--- src/rtl/clock_pkg.sv ---
// clock_pkg: shared state encoding, default moduli and widths for the clock/alarm controller
package clock_pkg;

    typedef enum logic [4:0] {
        ST_RUN   = 5'b00001,
        ST_HOUR  = 5'b00010,
        ST_MIN   = 5'b00100,
        ST_AHOUR = 5'b01000,
        ST_AMIN  = 5'b10000
    } state_t;

    localparam int DEF_SEC_MOD  = 60;
    localparam int DEF_MIN_MOD  = 60;
    localparam int DEF_HOUR_MOD = 24;
    localparam int DEF_SW       = 6;
    localparam int DEF_HW       = 5;

    // Rotate within the four adjust states (bits 4:1); fwd walks HOUR->MIN->AHOUR->AMIN->HOUR
    function automatic state_t ring_next(input state_t s, input logic fwd);
        return fwd ? state_t'({s[3:1], s[4], 1'b0}) : state_t'({s[1], s[4:2], 1'b0});
    endfunction

endpackage

--- src/rtl/alarm_ringer.sv ---
// alarm_ringer: latches the alarm on a matching RUN tick and clears it on timeout, button or disarm
module alarm_ringer #(
    parameter int RING_SECS = 30
) (
    input  logic clk,
    input  logic reset,
    input  logic run_i,
    input  logic tick_i,
    input  logic btn_i,
    input  logic arm_i,
    input  logic match_i,
    output logic ring_o
);

    localparam int CW = $clog2(RING_SECS + 1);

    logic [CW-1:0] cnt_q, cnt_d;
    logic          ring_q, ring_d;
    logic          set, done, clr;

    always_comb begin
        set    = run_i & arm_i & tick_i & match_i;
        done   = ring_q & tick_i & (cnt_q == CW'(RING_SECS - 1));
        clr    = btn_i | ~arm_i | done;
        ring_d = clr ? 1'b0 : (set | ring_q);
        // counter restarts on every fresh set and idles at zero when not ringing
        cnt_d  = (ring_d & ring_q) ? (tick_i ? cnt_q + CW'(1) : cnt_q) : '0;
    end

    always_ff @(posedge clk or posedge reset) begin
        if (reset) begin
            ring_q <= 1'b0;
            cnt_q  <= '0;
        end else begin
            ring_q <= ring_d;
            cnt_q  <= cnt_d;
        end
    end

    assign ring_o = ring_q;

endmodule

--- src/rtl/clock_mode_ctrl.sv ---
// clock_mode_ctrl: run/adjust mode FSM and counter enable/direction decode for the clock/alarm datapath
module clock_mode_ctrl
    import clock_pkg::*;
#(
    parameter int SEC_MOD   = DEF_SEC_MOD,
    parameter int MIN_MOD   = DEF_MIN_MOD,
    parameter int HOUR_MOD  = DEF_HOUR_MOD,
    parameter int SW        = DEF_SW,
    parameter int HW        = DEF_HW,
    parameter int RING_SECS = 30
) (
    input  logic          clk,
    input  logic          reset,
    input  logic          tick,
    input  logic          btn_c,
    input  logic          btn_l,
    input  logic          btn_r,
    input  logic          btn_u,
    input  logic          btn_d,
    input  logic          alarm_arm,
    input  logic [SW-1:0] sec,
    input  logic [SW-1:0] min,
    input  logic [HW-1:0] hour,
    input  logic [SW-1:0] alm_min,
    input  logic [HW-1:0] alm_hour,
    output logic          sec_en,
    output logic          min_en,
    output logic          hour_en,
    output logic          amin_en,
    output logic          ahour_en,
    output logic          sec_ud,
    output logic          min_ud,
    output logic          hour_ud,
    output logic          amin_ud,
    output logic          ahour_ud,
    output logic [4:0]    mode_led,
    output logic          alarm_ring
);

    state_t state_q, state_d;
    logic   run, act, c, mv, step, dn, match;

    assign run   = (state_q == ST_RUN);
    // out-of-range hours never come from the counter, so they never raise the alarm
    assign match = (sec == '0) & (min == alm_min) & (hour == alm_hour) & (int'(hour) < HOUR_MOD);

    always_comb begin
        // a ringing alarm swallows every button pulse
        act      = ~reset & ~alarm_ring;
        c        = act & btn_c;
        mv       = act & ~btn_c & (btn_l ^ btn_r);
        step     = act & ~btn_c & ~btn_l & ~btn_r & (btn_u ^ btn_d);
        dn       = step & btn_d;
        state_d  = c ? (run ? ST_HOUR : ST_RUN) : (mv & ~run) ? ring_next(state_q, btn_r) : state_q;
        sec_en   = ~reset & run & tick;
        min_en   = run ? (sec_en & (sec == SW'(SEC_MOD - 1))) : (step & (state_q == ST_MIN));
        hour_en  = run ? (min_en & (min == SW'(MIN_MOD - 1))) : (step & (state_q == ST_HOUR));
        amin_en  = step & (state_q == ST_AMIN);
        ahour_en = step & (state_q == ST_AHOUR);
        sec_ud   = 1'b1;
        min_ud   = ~(dn & (state_q == ST_MIN));
        hour_ud  = ~(dn & (state_q == ST_HOUR));
        amin_ud  = ~(dn & (state_q == ST_AMIN));
        ahour_ud = ~(dn & (state_q == ST_AHOUR));
    end

    always_ff @(posedge clk or posedge reset) begin
        if (reset) state_q <= ST_RUN;
        else       state_q <= state_d;
    end

    assign mode_led = state_q;

    alarm_ringer #(.RING_SECS(RING_SECS)) u_ringer (
        .clk    (clk),
        .reset  (reset),
        .run_i  (run),
        .tick_i (tick),
        .btn_i  (|{btn_c, btn_l, btn_r, btn_u, btn_d}),
        .arm_i  (alarm_arm),
        .match_i(match),
        .ring_o (alarm_ring)
    );

endmodule
--- config.mk ---
export PLATFORM = asap7
export DESIGN_NAME = clock_mode_ctrl
export DESIGN_NICKNAME = d
export VERILOG_FILES = /design/src/rtl/clock_pkg.sv /design/src/rtl/alarm_ringer.sv /design/src/rtl/clock_mode_ctrl.sv
export SDC_FILE = /design/constraint.sdc
export NUM_CORES = 1
export LEC_CHECK = 0
export BUFFER_PORTS_ARGS = -buffer_cell BUFx2_ASAP7_75t_R
export CAP_MARGIN = 20
export CELL_PAD_IN_SITES_DETAIL_PLACEMENT = 1
export CELL_PAD_IN_SITES_GLOBAL_PLACEMENT = 1
export CORE_MARGIN = 1.2
export CORE_UTILIZATION = 37
export CORNER = TC
export DETAILED_ROUTE_END_ITERATION = 16
export PLACE_DENSITY_LB_ADDON = 0.1
export SLEW_MARGIN = 30
export SYNTH_ARGS = -nofsm -noshare
export SYNTH_HDL_FRONTEND = slang
export SYNTH_HIERARCHICAL = 1
export SYNTH_MINIMUM_KEEP_SIZE = 0
export SYNTH_SLANG_ARGS = --single-unit
--- constraint.sdc ---
# times in ps, capacitances in fF
create_clock -name clk -period 550 [get_ports clk]
set_clock_uncertainty 10 [all_clocks]
set_input_delay 82.5 -clock clk [delete_from_list [all_inputs] [get_ports clk]]
set_output_delay 82.5 -clock clk [all_outputs]
set_load 2 [all_outputs]
After elaboration in Yosys (flattened, before gate mapping)
Index checks and enable logic that the tools add are counted.
{"block": "classes", "mux": 9, "reduce_logical": 3, "eq_ne": 11, "n_addsub": 1, "bitwise": 46, "n_lt_le_gt_ge": 1}
{"operator": "1-bit AND", "count": 30}
{"operator": "5-bit 2-to-1 mux", "count": 5}
{"operator": "6-bit == test (second input constant)", "count": 2}
{"operator": "1-bit inverter", "count": 11}
{"operator": "5-bit == test (second input constant)", "count": 2}
{"operator": "6-bit == test", "count": 1}
{"operator": "6-bit logical NOT", "count": 1}
{"operator": "5-bit by 1-bit adder with 5-bit output (second input constant)", "count": 1}
{"operator": "5-bit by 1-bit == test with 1-bit output (second input constant)", "count": 1}
{"operator": "5-bit by 2-bit == test with 1-bit output (second input constant)", "count": 1}
{"operator": "5-bit by 3-bit == test with 1-bit output (second input constant)", "count": 1}
{"operator": "5-bit by 4-bit == test with 1-bit output (second input constant)", "count": 1}
{"operator": "5-bit == test", "count": 1}
{"operator": "5-bit less-than comparator (second input constant)", "count": 1}
{"operator": "5-bit OR reduction", "count": 1}
{"operator": "1-bit 2-to-1 mux", "count": 3}
{"operator": "1-bit bitwise OR", "count": 3}
{"operator": "2-bit 2-to-1 mux", "count": 1}
{"operator": "2-bit != test (second input constant)", "count": 1}
{"operator": "2-bit nonzero test", "count": 1}
{"operator": "1-bit bitwise XOR", "count": 2}
{"block": "word_totals", "reg_bits": 11, "output_inout_bits": 16}

Logic depth before layout (Yosys ltp)
Gate-level depths: netlist of run 1.
{"block": "depth", "word_depth": 10, "depth_mapped": 6, "ltp_nobuf": 6}

By module
The synthesis of run 1 kept the hierarchy.
{"mod": "clock_mode_ctrl", "area_per_inst_um2": 11.518, "cells_per_inst": 95, "seq_area_each_um2": 1.895, "n_inst": 1}
{"mod": "alarm_ringer", "area_per_inst_um2": 4.943, "cells_per_inst": 36, "seq_area_each_um2": 2.274, "n_inst": 1}

Worst setup path before layout of run 1
Ideal clock, no wire load.
{"block": "synth_path", "path_type": "reg2out", "from": "register u_ringer.ring_q (netlist: u_ringer/ring_o)", "to": "output port hour_en", "stages_incl_launch_ff": 6, "n_path_buf": 0, "t_arrival_ps": 229.2, "setup_slack_ps": 228.3, "path_cell_list": "DFFASRHQNx1 > INVx1 > NOR2x2 > AND5x2 > AND5x2 > AO21x2"}
{"block": "synth_via", "elab_chain_cells": 10, "elab_cells_between_ends": 11, "cone_classes": "2 x mux; 9 x bitwise"}
{"item": "start: declaration", "line": "alarm_ringer.sv:18", "rtl": "logic ring_q, ring_d;"}
{"item": "start signal: assignment", "line": "alarm_ringer.sv:35", "rtl": "ring_q <= ring_d;"}
{"item": "1-bit inverter *", "line": "clock_mode_ctrl.sv:49", "rtl": "act = ~reset & ~alarm_ring;"}
{"item": "1-bit AND *", "line": "clock_mode_ctrl.sv:49"}
{"item": "1-bit AND * (4 in series)", "line": "clock_mode_ctrl.sv:52", "rtl": "step = act & ~btn_c & ~btn_l & ~btn_r & (btn_u ^ btn_d);"}
{"item": "1-bit AND", "line": "clock_mode_ctrl.sv:56", "rtl": "min_en = run ? (sec_en & (sec == SW'(SEC_MOD - 1))) : (step & (state_q == ST_MIN));"}
{"item": "1-bit 2-to-1 mux", "line": "clock_mode_ctrl.sv:56"}
{"item": "1-bit AND", "line": "clock_mode_ctrl.sv:57", "rtl": "hour_en = run ? (min_en & (min == SW'(MIN_MOD - 1))) : (step & (state_q == ST_HOUR));"}
{"item": "1-bit 2-to-1 mux *", "line": "clock_mode_ctrl.sv:57"}
{"item": "end: declaration", "line": "clock_mode_ctrl.sv:28", "rtl": "output logic hour_en,"}
Mark *: on every way between the ends. The rest lies on a longest branch, timed or not.

Final worst setup path of run 1
Ends and elaborated chain as after synthesis.

==> summary.md, run 1 <==
| Metric | Value |
|---|---|
| Drt pass-1 iters | `2` |
| Cell Area, Synth | `16.5 um^2` |
| Critical path peak fanout | `8` |
| RSZ-0062 raised after global routing | `no` |
| TritonCTS clock tree | `done` |
| Initial core utilization | `38.6%` |
| CTS Hold Bufs | `0` |
| Post_cts resized | `0` |
| Worst hold slack | `44.4 ps` |
| R2r endpoint | `mode_led[0]` |
| CP cell instances | `INVx1 > NOR2x2 > AND5x2 > AND5x2 > AO21x2 > BUFx2` |
| 1st-iter DRT viols | `24` |
| Pin count of the biggest net entering global routing | `12` |
| TritonCTS buffer count | `3` |
| WP data required | `458 ps` |
| Maximum vdd drop | `682 uV` |
| Worst path slowest cell | `DFFASRHQNx1` |
| Internal Power | `0.0489 mW` |
| Final setup fails | `0` |
| First-pass GRT wire length | `714 um` |
| Sink Count | `11` |
| Busiest grt layer | `M2` |
| Fillcell total | `334` |
| Register area | `4.17 um^2` |
| Total core area | `42.7 um^2` |
| I/O Pins | `53` |
| Die ar. | `82.2 um^2` |
| Overall Power | `0.0866 mW` |
| Number of post-CTS setup repair buffers | `0` |
| Share of cells above drive strength 1 | `48.4%` |
| Sequential Power Share | `33.5%` |
| Type of the worst setup path | `flop to output pin` |
| Buffers on Ports | `51` |
| CP top delay family | `simple AND/OR/NAND/NOR gates` |
| Fin crit share | `72.0%` |
| Tightest Hold Check Type | `input port to async pin` |
| Area of the multi-input gates | `10.8 um^2` |
| Worst reg2reg path depth | `5` |
| Highest Clock Rate | `2.52 GHz` |
| Via count | `1,475` |
| LEAKAGE | `15.7 nW` |
| Most used cell, CP | `AND5x2` |
| DIE WIDTH | `9.07 um` |
| Worst slack, placed | `185 ps` |
| Period minus WS final | `396 ps` |
| M3 usage | `13.7%` |
| DR DRC count | `0` |
| GR M2 Demand/Resource | `13.8%` |
| Avg Inst Size Synth | `0.126 um^2` |
| Slew HR | `69.1%` |
| Wire per inst | `1.85 um` |
| R2r setup slk | `297 ps` |
| Worst setup path end | `hour_en` |
| Gpl congestion | `0.491` |
| Clock power frac | `17.5%` |
| Register bit total from synthesis | `11` |
| Mapped Cells | `131` |
| Post-route cell area | `21.9 um^2` |
| Net Sw Frac | `43.5%` |
| H-tree depth | `1` |
| Sequential element share of the synthesized area | `25.3%` |
| Cell count along the critical path | `6` |
| ANT cells | `0` |
| Nets | `230` |
| Final TNS setup | `0 ps` |
| Sw power | `0.0377 mW` |
| Synth Flop Type | `DFFASRHQNx1` |
| Synth Warn # | `33` |
| Clk slew on worst S/H paths | `21 ps` |
| Vias in the first global route | `1,532` |
| Worst path bufs/invs | `2` |
| Via density | `6.15` |
| Detailed Route WL | `443 um` |
| Worst slew pin tran | `98.8 ps` |
| Dpl cell area | `21.6 um^2` |
| Slew Limit Fails | `0` |
| Clock Tree Buf Depth | `2` |
| Most common cell after layout, fill and taps aside | `BUFx2` |
| Grt M4 use | `3.19%` |
| Outcome | `complete, no violations` |
| Post-DP HPWL | `390 um` |
| Most frequent cells in the layout | `55 x BUFx2, 18 x INVx1, 12 x TIEHIx1, 11 x NAND2x1, 11 x DFFASRHQNx1` |
| Combinational share of power | `49.0%` |
| Async S/R FF share, synth | `100%` |
| Slowest stage delay, CP | `63 ps` |
| Die height | `9.07 um` |
| Yosys cell types | `34` |
| Worst r2r src | `u_ringer/ring_o` |
| Detail Route Antenna Nets | `0` |
| Total GRT Usage | `6.98%` |
| Post-route setup slack | `154 ps` |
| Final Hold Vio Count | `0` |
| Area growth from synthesis to layout | `32.8%` |
| CTS root buf | `BUFx2` |
| Max cap viols | `0` |
| Grt total ovfl | `0` |
| Rows | `24` |
| Pwr Density | `3960 mW/mm^2` |
| Clock latency on the worst-skew pair | `40 ps` |
| CP Launch Point | `u_ringer/ring_o` |
| CP Capture Type | `output pin` |
| Setup crit start kind | `flop` |
| Critical Path AT | `304 ps` |
flip-flops by register name (all words and copies together), names as in the netlist:
signal	count
u_ringer/cnt_q	5
mode_led	5
u_ringer/ring_o	1
synth_stat cells (all sizes together), types with 2 or more instances:
cell | n | area [um^2]
INV | 20 | 0.933
DFFASRHQN | 11 | 4.17
NAND2 | 11 | 0.962
AND4 | 9 | 0.962
AO21 | 9 | 0.816
XNOR2 | 9 | 1.44
OR3 | 8 | 0.700
NOR2 | 7 | 0.671
OA211 | 7 | 0.816
AND3 | 6 | 0.539
AND2 | 5 | 0.437
AND5 | 5 | 1.11
BUF | 4 | 0.452
OR4 | 3 | 0.306
OR5 | 3 | 0.365
XOR2 | 3 | 0.510
AOI22 | 2 | 0.292
OA21 | 2 | 0.204
TIEHI | 2 | 0.0875
layout make-up:
class                      instances  share of cell area [%]
tap                               48                    6.40
timing repair buffer              51                    17.0
inverter                          20                    4.27
tie                               12                    2.40
sequential                        11                    19.1
multi-input combinational         94                    49.5
clock buffer                       4                    1.33
logic make-up (layout without fill, tap and decap cells):
| logic type | Yosys count | in the layout | share of synthesized area [%] |
|---|---|---|---|
| AND/OR/NAND/NOR | 59 | 59 | 38.3 |
| buffers and inverters | 24 | 75 | 8.41 |
| AO/OA/AOI/OAI | 23 | 23 | 15.6 |
| XOR/XNOR | 12 | 12 | 11.9 |
| flip-flops | 11 | 11 | 25.3 |
| other | 2 | 12 | 0.531 |
worst min path at each step:
stage / start / to / slack [ps]
global route: reset / u_ringer/cnt_q[3] / 45
detailed placement: u_ringer/cnt_q[2] / u_ringer/cnt_q[2] / 67
finish: reset / u_ringer/cnt_q[3] / 44
floorplan: u_ringer/cnt_q[2] / u_ringer/cnt_q[2] / 62
global placement: u_ringer/cnt_q[2] / u_ringer/cnt_q[2] / 66
CTS: reset / u_ringer/cnt_q[3] / 44
power by group through the flow:
stage	clock, mW	sequential, mW	combinational (mW)
6_report	0.0151	0.0290	0.0424
3_3_place_gp	0	0.0293	0.0421
4_1_cts	0.0154	0.0289	0.0427
5_1_grt	0.0165	0.0293	0.0449
3_5_place_dp	0	0.0293	0.0426
2_1_floorplan	0	0.0249	0.0351
layer usage:
metal  vias to the layer above  wire length (um)
M1                         570                 -
M2                         785               161
M3                          94               203
M4                          26                47
M5                           0                31
M6                           0                 0
M7                           -                 0
per-stage QoR:
stage               utilization [%]  instances
finish                         51.2        240
global route                   51.2        240
CTS                            51.2        240
detailed placement             50.5        236
global placement               50.5        236
floorplan                         -        141
No activity file was read; power rests on OpenSTA's default activity.
==> run 2: changes to the inputs <==
- clock period: 550 -> 400 ps (I/O delays scaled with it)
==> summary.md, run 2 (same netlist as run 1, synthesis figures left out) <==
| Metric | Value |
|---|---|
| Wire per inst | `1.78 um` |
| Most used cell, CP | `AND5x2` |
| Max cap viols | `0` |
| Post_cts resized | `0` |
| RSZ-0062 raised after global routing | `no` |
| Final setup fails | `0` |
| Outcome | `complete, no violations` |
| Worst slew pin tran | `95.0 ps` |
| CP Capture Type | `output pin` |
| Most common cell after layout, fill and taps aside | `BUFx2` |
| Worst path slowest cell | `DFFASRHQNx1` |
| R2r setup slk | `149 ps` |
| Share of cells above drive strength 1 | `48.4%` |
| Total GRT Usage | `6.79%` |
| Gpl congestion | `0.495` |
| First-pass GRT wire length | `708 um` |
| Die ar. | `82.2 um^2` |
| CP cell instances | `INVx1 > NOR2x2 > AND5x2 > AND5x2 > AO21x2 > BUFx2` |
| DR DRC count | `0` |
| Highest Clock Rate | `2.70 GHz` |
| LEAKAGE | `15.7 nW` |
| CP Launch Point | `u_ringer/ring_o` |
| Nets | `230` |
| WP data required | `330 ps` |
| Clock latency on the worst-skew pair | `40 ps` |
| Rows | `24` |
| Cell count along the critical path | `6` |
| Final Hold Vio Count | `0` |
| Drt pass-1 iters | `3` |
| Worst r2r src | `u_ringer/ring_o` |
| 1st-iter DRT viols | `14` |
| DIE WIDTH | `9.07 um` |
| H-tree depth | `1` |
| Area growth from synthesis to layout | `32.8%` |
| CP top delay family | `simple AND/OR/NAND/NOR gates` |
| Fin crit share | `92.6%` |
| Final TNS setup | `0 ps` |
| Critical path peak fanout | `8` |
| Critical Path AT | `300 ps` |
| Grt total ovfl | `0` |
| Post-route setup slack | `29.8 ps` |
| Sink Count | `11` |
| Slew Limit Fails | `0` |
| Number of post-CTS setup repair buffers | `0` |
| TritonCTS buffer count | `3` |
| Worst setup path end | `hour_en` |
| Total core area | `42.7 um^2` |
| Tightest Hold Check Type | `input port to async pin` |
| Most frequent cells in the layout | `55 x BUFx2, 18 x INVx1, 12 x TIEHIx1, 11 x NAND2x1, 11 x DFFASRHQNx1` |
| Die height | `9.07 um` |
| Detailed Route WL | `426 um` |
| R2r endpoint | `mode_led[0]` |
| CTS root buf | `BUFx2` |
| TritonCTS clock tree | `done` |
| Type of the worst setup path | `flop to output pin` |
| Worst reg2reg path depth | `5` |
| Worst slack, placed | `77.1 ps` |
| Setup crit start kind | `flop` |
| Clk slew on worst S/H paths | `20 ps` |
| Period minus WS final | `370 ps` |
| Detail Route Antenna Nets | `0` |
| Maximum vdd drop | `960 uV` |
| ANT cells | `0` |
| Initial core utilization | `38.6%` |
| Slowest stage delay, CP | `61 ps` |
| Post-DP HPWL | `375 um` |
| I/O Pins | `53` |
| Pwr Density | `5410 mW/mm^2` |
| Clock Tree Buf Depth | `2` |
| CTS Hold Bufs | `0` |
| Via density | `6.16` |
| Buffers on Ports | `51` |
| Pin count of the biggest net entering global routing | `12` |
| Slew HR | `70.3%` |
| Worst path bufs/invs | `2` |
| Vias in the first global route | `1,516` |
| Via count | `1,478` |
-- run 2: worst min-delay path by stage --
stage,startpoint,endpoint,slack (ps),cells after the start
2_1_floorplan,reset,u_ringer/cnt_q[0],42,1
5_1_grt,reset,u_ringer/ring_o,22,2
3_3_place_gp,u_ringer/cnt_q[2],u_ringer/cnt_q[2],66,2
6_report,reset,u_ringer/ring_o,23,2
4_1_cts,reset,u_ringer/ring_o,22,2
3_5_place_dp,u_ringer/cnt_q[2],u_ringer/cnt_q[2],67,2
-- run 2: metrics by stage --
step | total power, mW | std cells | hold WS, ps | util (%) | cell area (um^2)
2_1_floorplan | 0.0826 | 141 | 41.5 | - | 16.9
3_3_place_gp | 0.0982 | 236 | 65.8 | 50.5 | 21.6
3_5_place_dp | 0.0986 | 236 | 66.9 | 50.5 | 21.6
4_1_cts | 0.119 | 240 | 22.0 | 51.2 | 21.9
5_1_grt | 0.124 | 240 | 21.8 | 51.2 | 21.9
6_report | 0.118 | 240 | 22.9 | 51.2 | 21.9
-- run 2: worst register-to-register path, delay by kind of cell (launching register included) --
family | cells | stage delay, ps
buffers and inverters | 1 | 38
AND/OR/NAND/NOR | 4 | 122
flip-flops | 1 | 63
-- run 2: area by class of cell --
cell class | instances | area, um^2
tie cells | 12 | 0.525
inverters | 20 | 0.933
multi-input cells | 94 | 10.8
repair buffers | 51 | 3.72
fillers | 338 | 20.8
well taps | 48 | 1.40
flip-flops and latches | 11 | 4.17
clock buffers | 4 | 0.292
-- run 2: layer usage --
| metal | routed length, um | GRT usage [%] |
|---|---|---|
| M2 | 165 | 14.4 |
| M3 | 188 | 12.6 |
| M4 | 46 | 3.19 |
| M5 | 26 | 3.05 |
| M6 | 0 | 0 |
| M7 | 0 | 0 |
-- run 2: report_power, final --
group / switching, mW / internal, mW / leakage, nW / total (mW)
Clock: 0.0103 / 0.0101 / 0.273 / 0.0204
Sequential: 0.0110 / 0.0286 / 1.68 / 0.0396
Combinational: 0.0297 / 0.0286 / 13.8 / 0.0583
==> run 3: changes to the inputs <==
- CELL_PAD_IN_SITES_DETAIL_PLACEMENT: 1 -> default
- CELL_PAD_IN_SITES_GLOBAL_PLACEMENT: 1 -> default
- CORE_MARGIN: 1.2 -> 2
- PLACE_DENSITY_LB_ADDON: 0.1 -> default
- clock period: 400 -> 380 ps (I/O delays scaled with it)
==> summary.md, run 3 (same netlist as run 1, synthesis figures left out) <==
| Metric | Value |
|---|---|
| Most common cell after layout, fill and taps aside | `BUFx2` |
| Routed length on M2 | `148 um` |
| Sequential Power Share | `31.0%` |
| Detailed Route WL | `432 um` |
| Outcome | `complete, no violations` |
| Post-route setup slack | `13.2 ps` |
| Post-route cell area | `21.9 um^2` |
| Nets | `231` |
| Worst path slowest cell | `DFFASRHQNx1` |
| First-pass GRT wire length | `673 um` |
| 1st-iter DRT viols | `27` |
| Slew HR | `74.3%` |
| Pin count of the biggest net entering global routing | `12` |
| Highest Signal Layer | `M5` |
| CTS root buf | `BUFx2` |
| Via count | `1,489` |
| Maximum vdd drop | `1260 uV` |
| Drt pass-1 iters | `2` |
| Critical Path AT | `300 ps` |
| Die height | `10.7 um` |
| Worst hold slack | `19.2 ps` |
| Area growth from synthesis to layout | `33.3%` |
| Gpl congestion | `0.547` |
| TritonCTS buffer count | `3` |
| Fin crit share | `96.5%` |
| Period minus WS final | `367 ps` |
| TritonCTS clock tree | `done` |
| Via density | `6.18` |
| Dpl cell area | `21.7 um^2` |
| R2r setup slk | `130 ps` |
| Highest Clock Rate | `2.73 GHz` |
| LEAKAGE | `15.8 nW` |
| I/O Pins | `53` |
| Overall Power | `0.126 mW` |
| CP Capture Type | `output pin` |
| H-tree depth | `1` |
| Total core area | `42.7 um^2` |
| Clk slew on worst S/H paths | `21 ps` |
| Final setup fails | `0` |
| Tightest Hold Check Type | `input port to async pin` |
| Clock latency on the worst-skew pair | `40 ps` |
| Fillcell total | `251` |
| Detail Route M3 WL | `187 um` |
| ANT cells | `0` |
| Sink Count | `11` |
| Combinational share of power | `51.5%` |
| Pwr Density | `5720 mW/mm^2` |
| Slew Limit Fails | `0` |
| Worst slack, placed | `60.7 ps` |
| Type of the worst setup path | `flop to output pin` |
| Rows | `24` |
| R2r endpoint | `mode_led[0]` |
| Detail Route Antenna Nets | `0` |
| Net Sw Frac | `42.7%` |
| CTS Hold Bufs | `0` |
| DR DRC count | `0` |
| Post-Place Cells | `237` |
| Sw power | `0.0537 mW` |
| Total GRT Usage | `4.59%` |
| Most used cell, CP | `AND5x2` |
| Number of post-CTS setup repair buffers | `0` |
| Worst r2r src | `u_ringer/ring_o` |
| Grt total ovfl | `0` |
| RSZ-0062 raised after global routing | `no` |
| Post_cts resized | `0` |
| Setup crit start kind | `flop` |
| Worst slew pin tran | `82.2 ps` |
| Max cap viols | `0` |
| Critical path peak fanout | `8` |
| Wire per inst | `1.79 um` |
| Most frequent cells in the layout | `55 x BUFx2, 18 x INVx1, 12 x TIEHIx1, 11 x NAND2x1, 11 x DFFASRHQNx1` |
| Clock Tree Buf Depth | `2` |
| WP data required | `313 ps` |
| CP cell instances | `INVx1 > NOR2x2 > AND5x2 > AND5x2 > AO21x2 > BUFx2` |
| Share of cells above drive strength 1 | `48.7%` |
| Initial core utilization | `38.6%` |
| Fin cells | `241` |
| Die ar. | `114 um^2` |
| Util after Layout | `51.4%` |
| Clock power frac | `17.5%` |
| Vias in the first global route | `1,404` |
| Final TNS setup | `0 ps` |
| DIE WIDTH | `10.7 um` |
| Internal Power | `0.0718 mW` |
| Worst reg2reg path depth | `5` |
| Post-DP HPWL | `382 um` |
| M4 routed WL | `50 um` |
| Buffers on Ports | `51` |
| Slowest stage delay, CP | `61 ps` |
| Final Hold Vio Count | `0` |
run 3: changes by cell type in the layout (fill, tap and decap cells not counted), sizes merged:
cell,change
BUF,+1
run 3: power by group through the flow:
| stage | registers (mW) | clock network [mW] | logic (mW) |
|---|---|---|---|
| 2_1_floorplan | 0.0361 | 0 | 0.0508 |
| 3_3_place_gp | 0.0398 | 0 | 0.0647 |
| 3_5_place_dp | 0.0397 | 0 | 0.0650 |
| 4_1_cts | 0.0390 | 0.0222 | 0.0651 |
| 5_1_grt | 0.0395 | 0.0232 | 0.0685 |
| 6_report | 0.0390 | 0.0219 | 0.0646 |
run 3: how the worst max path moves through the flow:
stage | startpoint | to | slack, ps | cells past startpoint
2_1_floorplan | u_ringer/ring_o | hour_en | 84 | 5
3_3_place_gp | u_ringer/ring_o | hour_en | 64 | 6
3_5_place_dp | u_ringer/ring_o | hour_en | 61 | 6
4_1_cts | u_ringer/ring_o | hour_en | 13 | 6
5_1_grt | u_ringer/ring_o | hour_en | 3 | 6
6_report | u_ringer/ring_o | hour_en | 13 | 6
run 3: worst max-delay path: cells and delay by family, from the launching register on:
| kind | cells | cell delay (ps) |
|---|---|---|
| AOI/OAI and AO/OA | 1 | 19 |
| and+or+nand+nor | 3 | 126 |
| buffers and inverters | 2 | 52 |
| DFF | 1 | 61 |
run 3: final cells by class:
class	count	area, um^2	area share [%]
Clock buffer	4	0.292	1.33
Inverter	20	0.933	4.25
Multi-Input combinational cell	94	10.8	49.3
Sequential cell	11	4.17	19.0
Tap cell	48	1.40	6.38
Tie cell	12	0.525	2.39
Timing Repair Buffer	52	3.81	17.3
run 3: layer usage:
metal | global-route usage, % | vias up
M1 | - | 572
M2 | 8.32 | 795
M3 | 8.39 | 91
M4 | 2.72 | 31
M5 | 3.35 | 0
M6 | 0 | 0
M7 | 0 | -
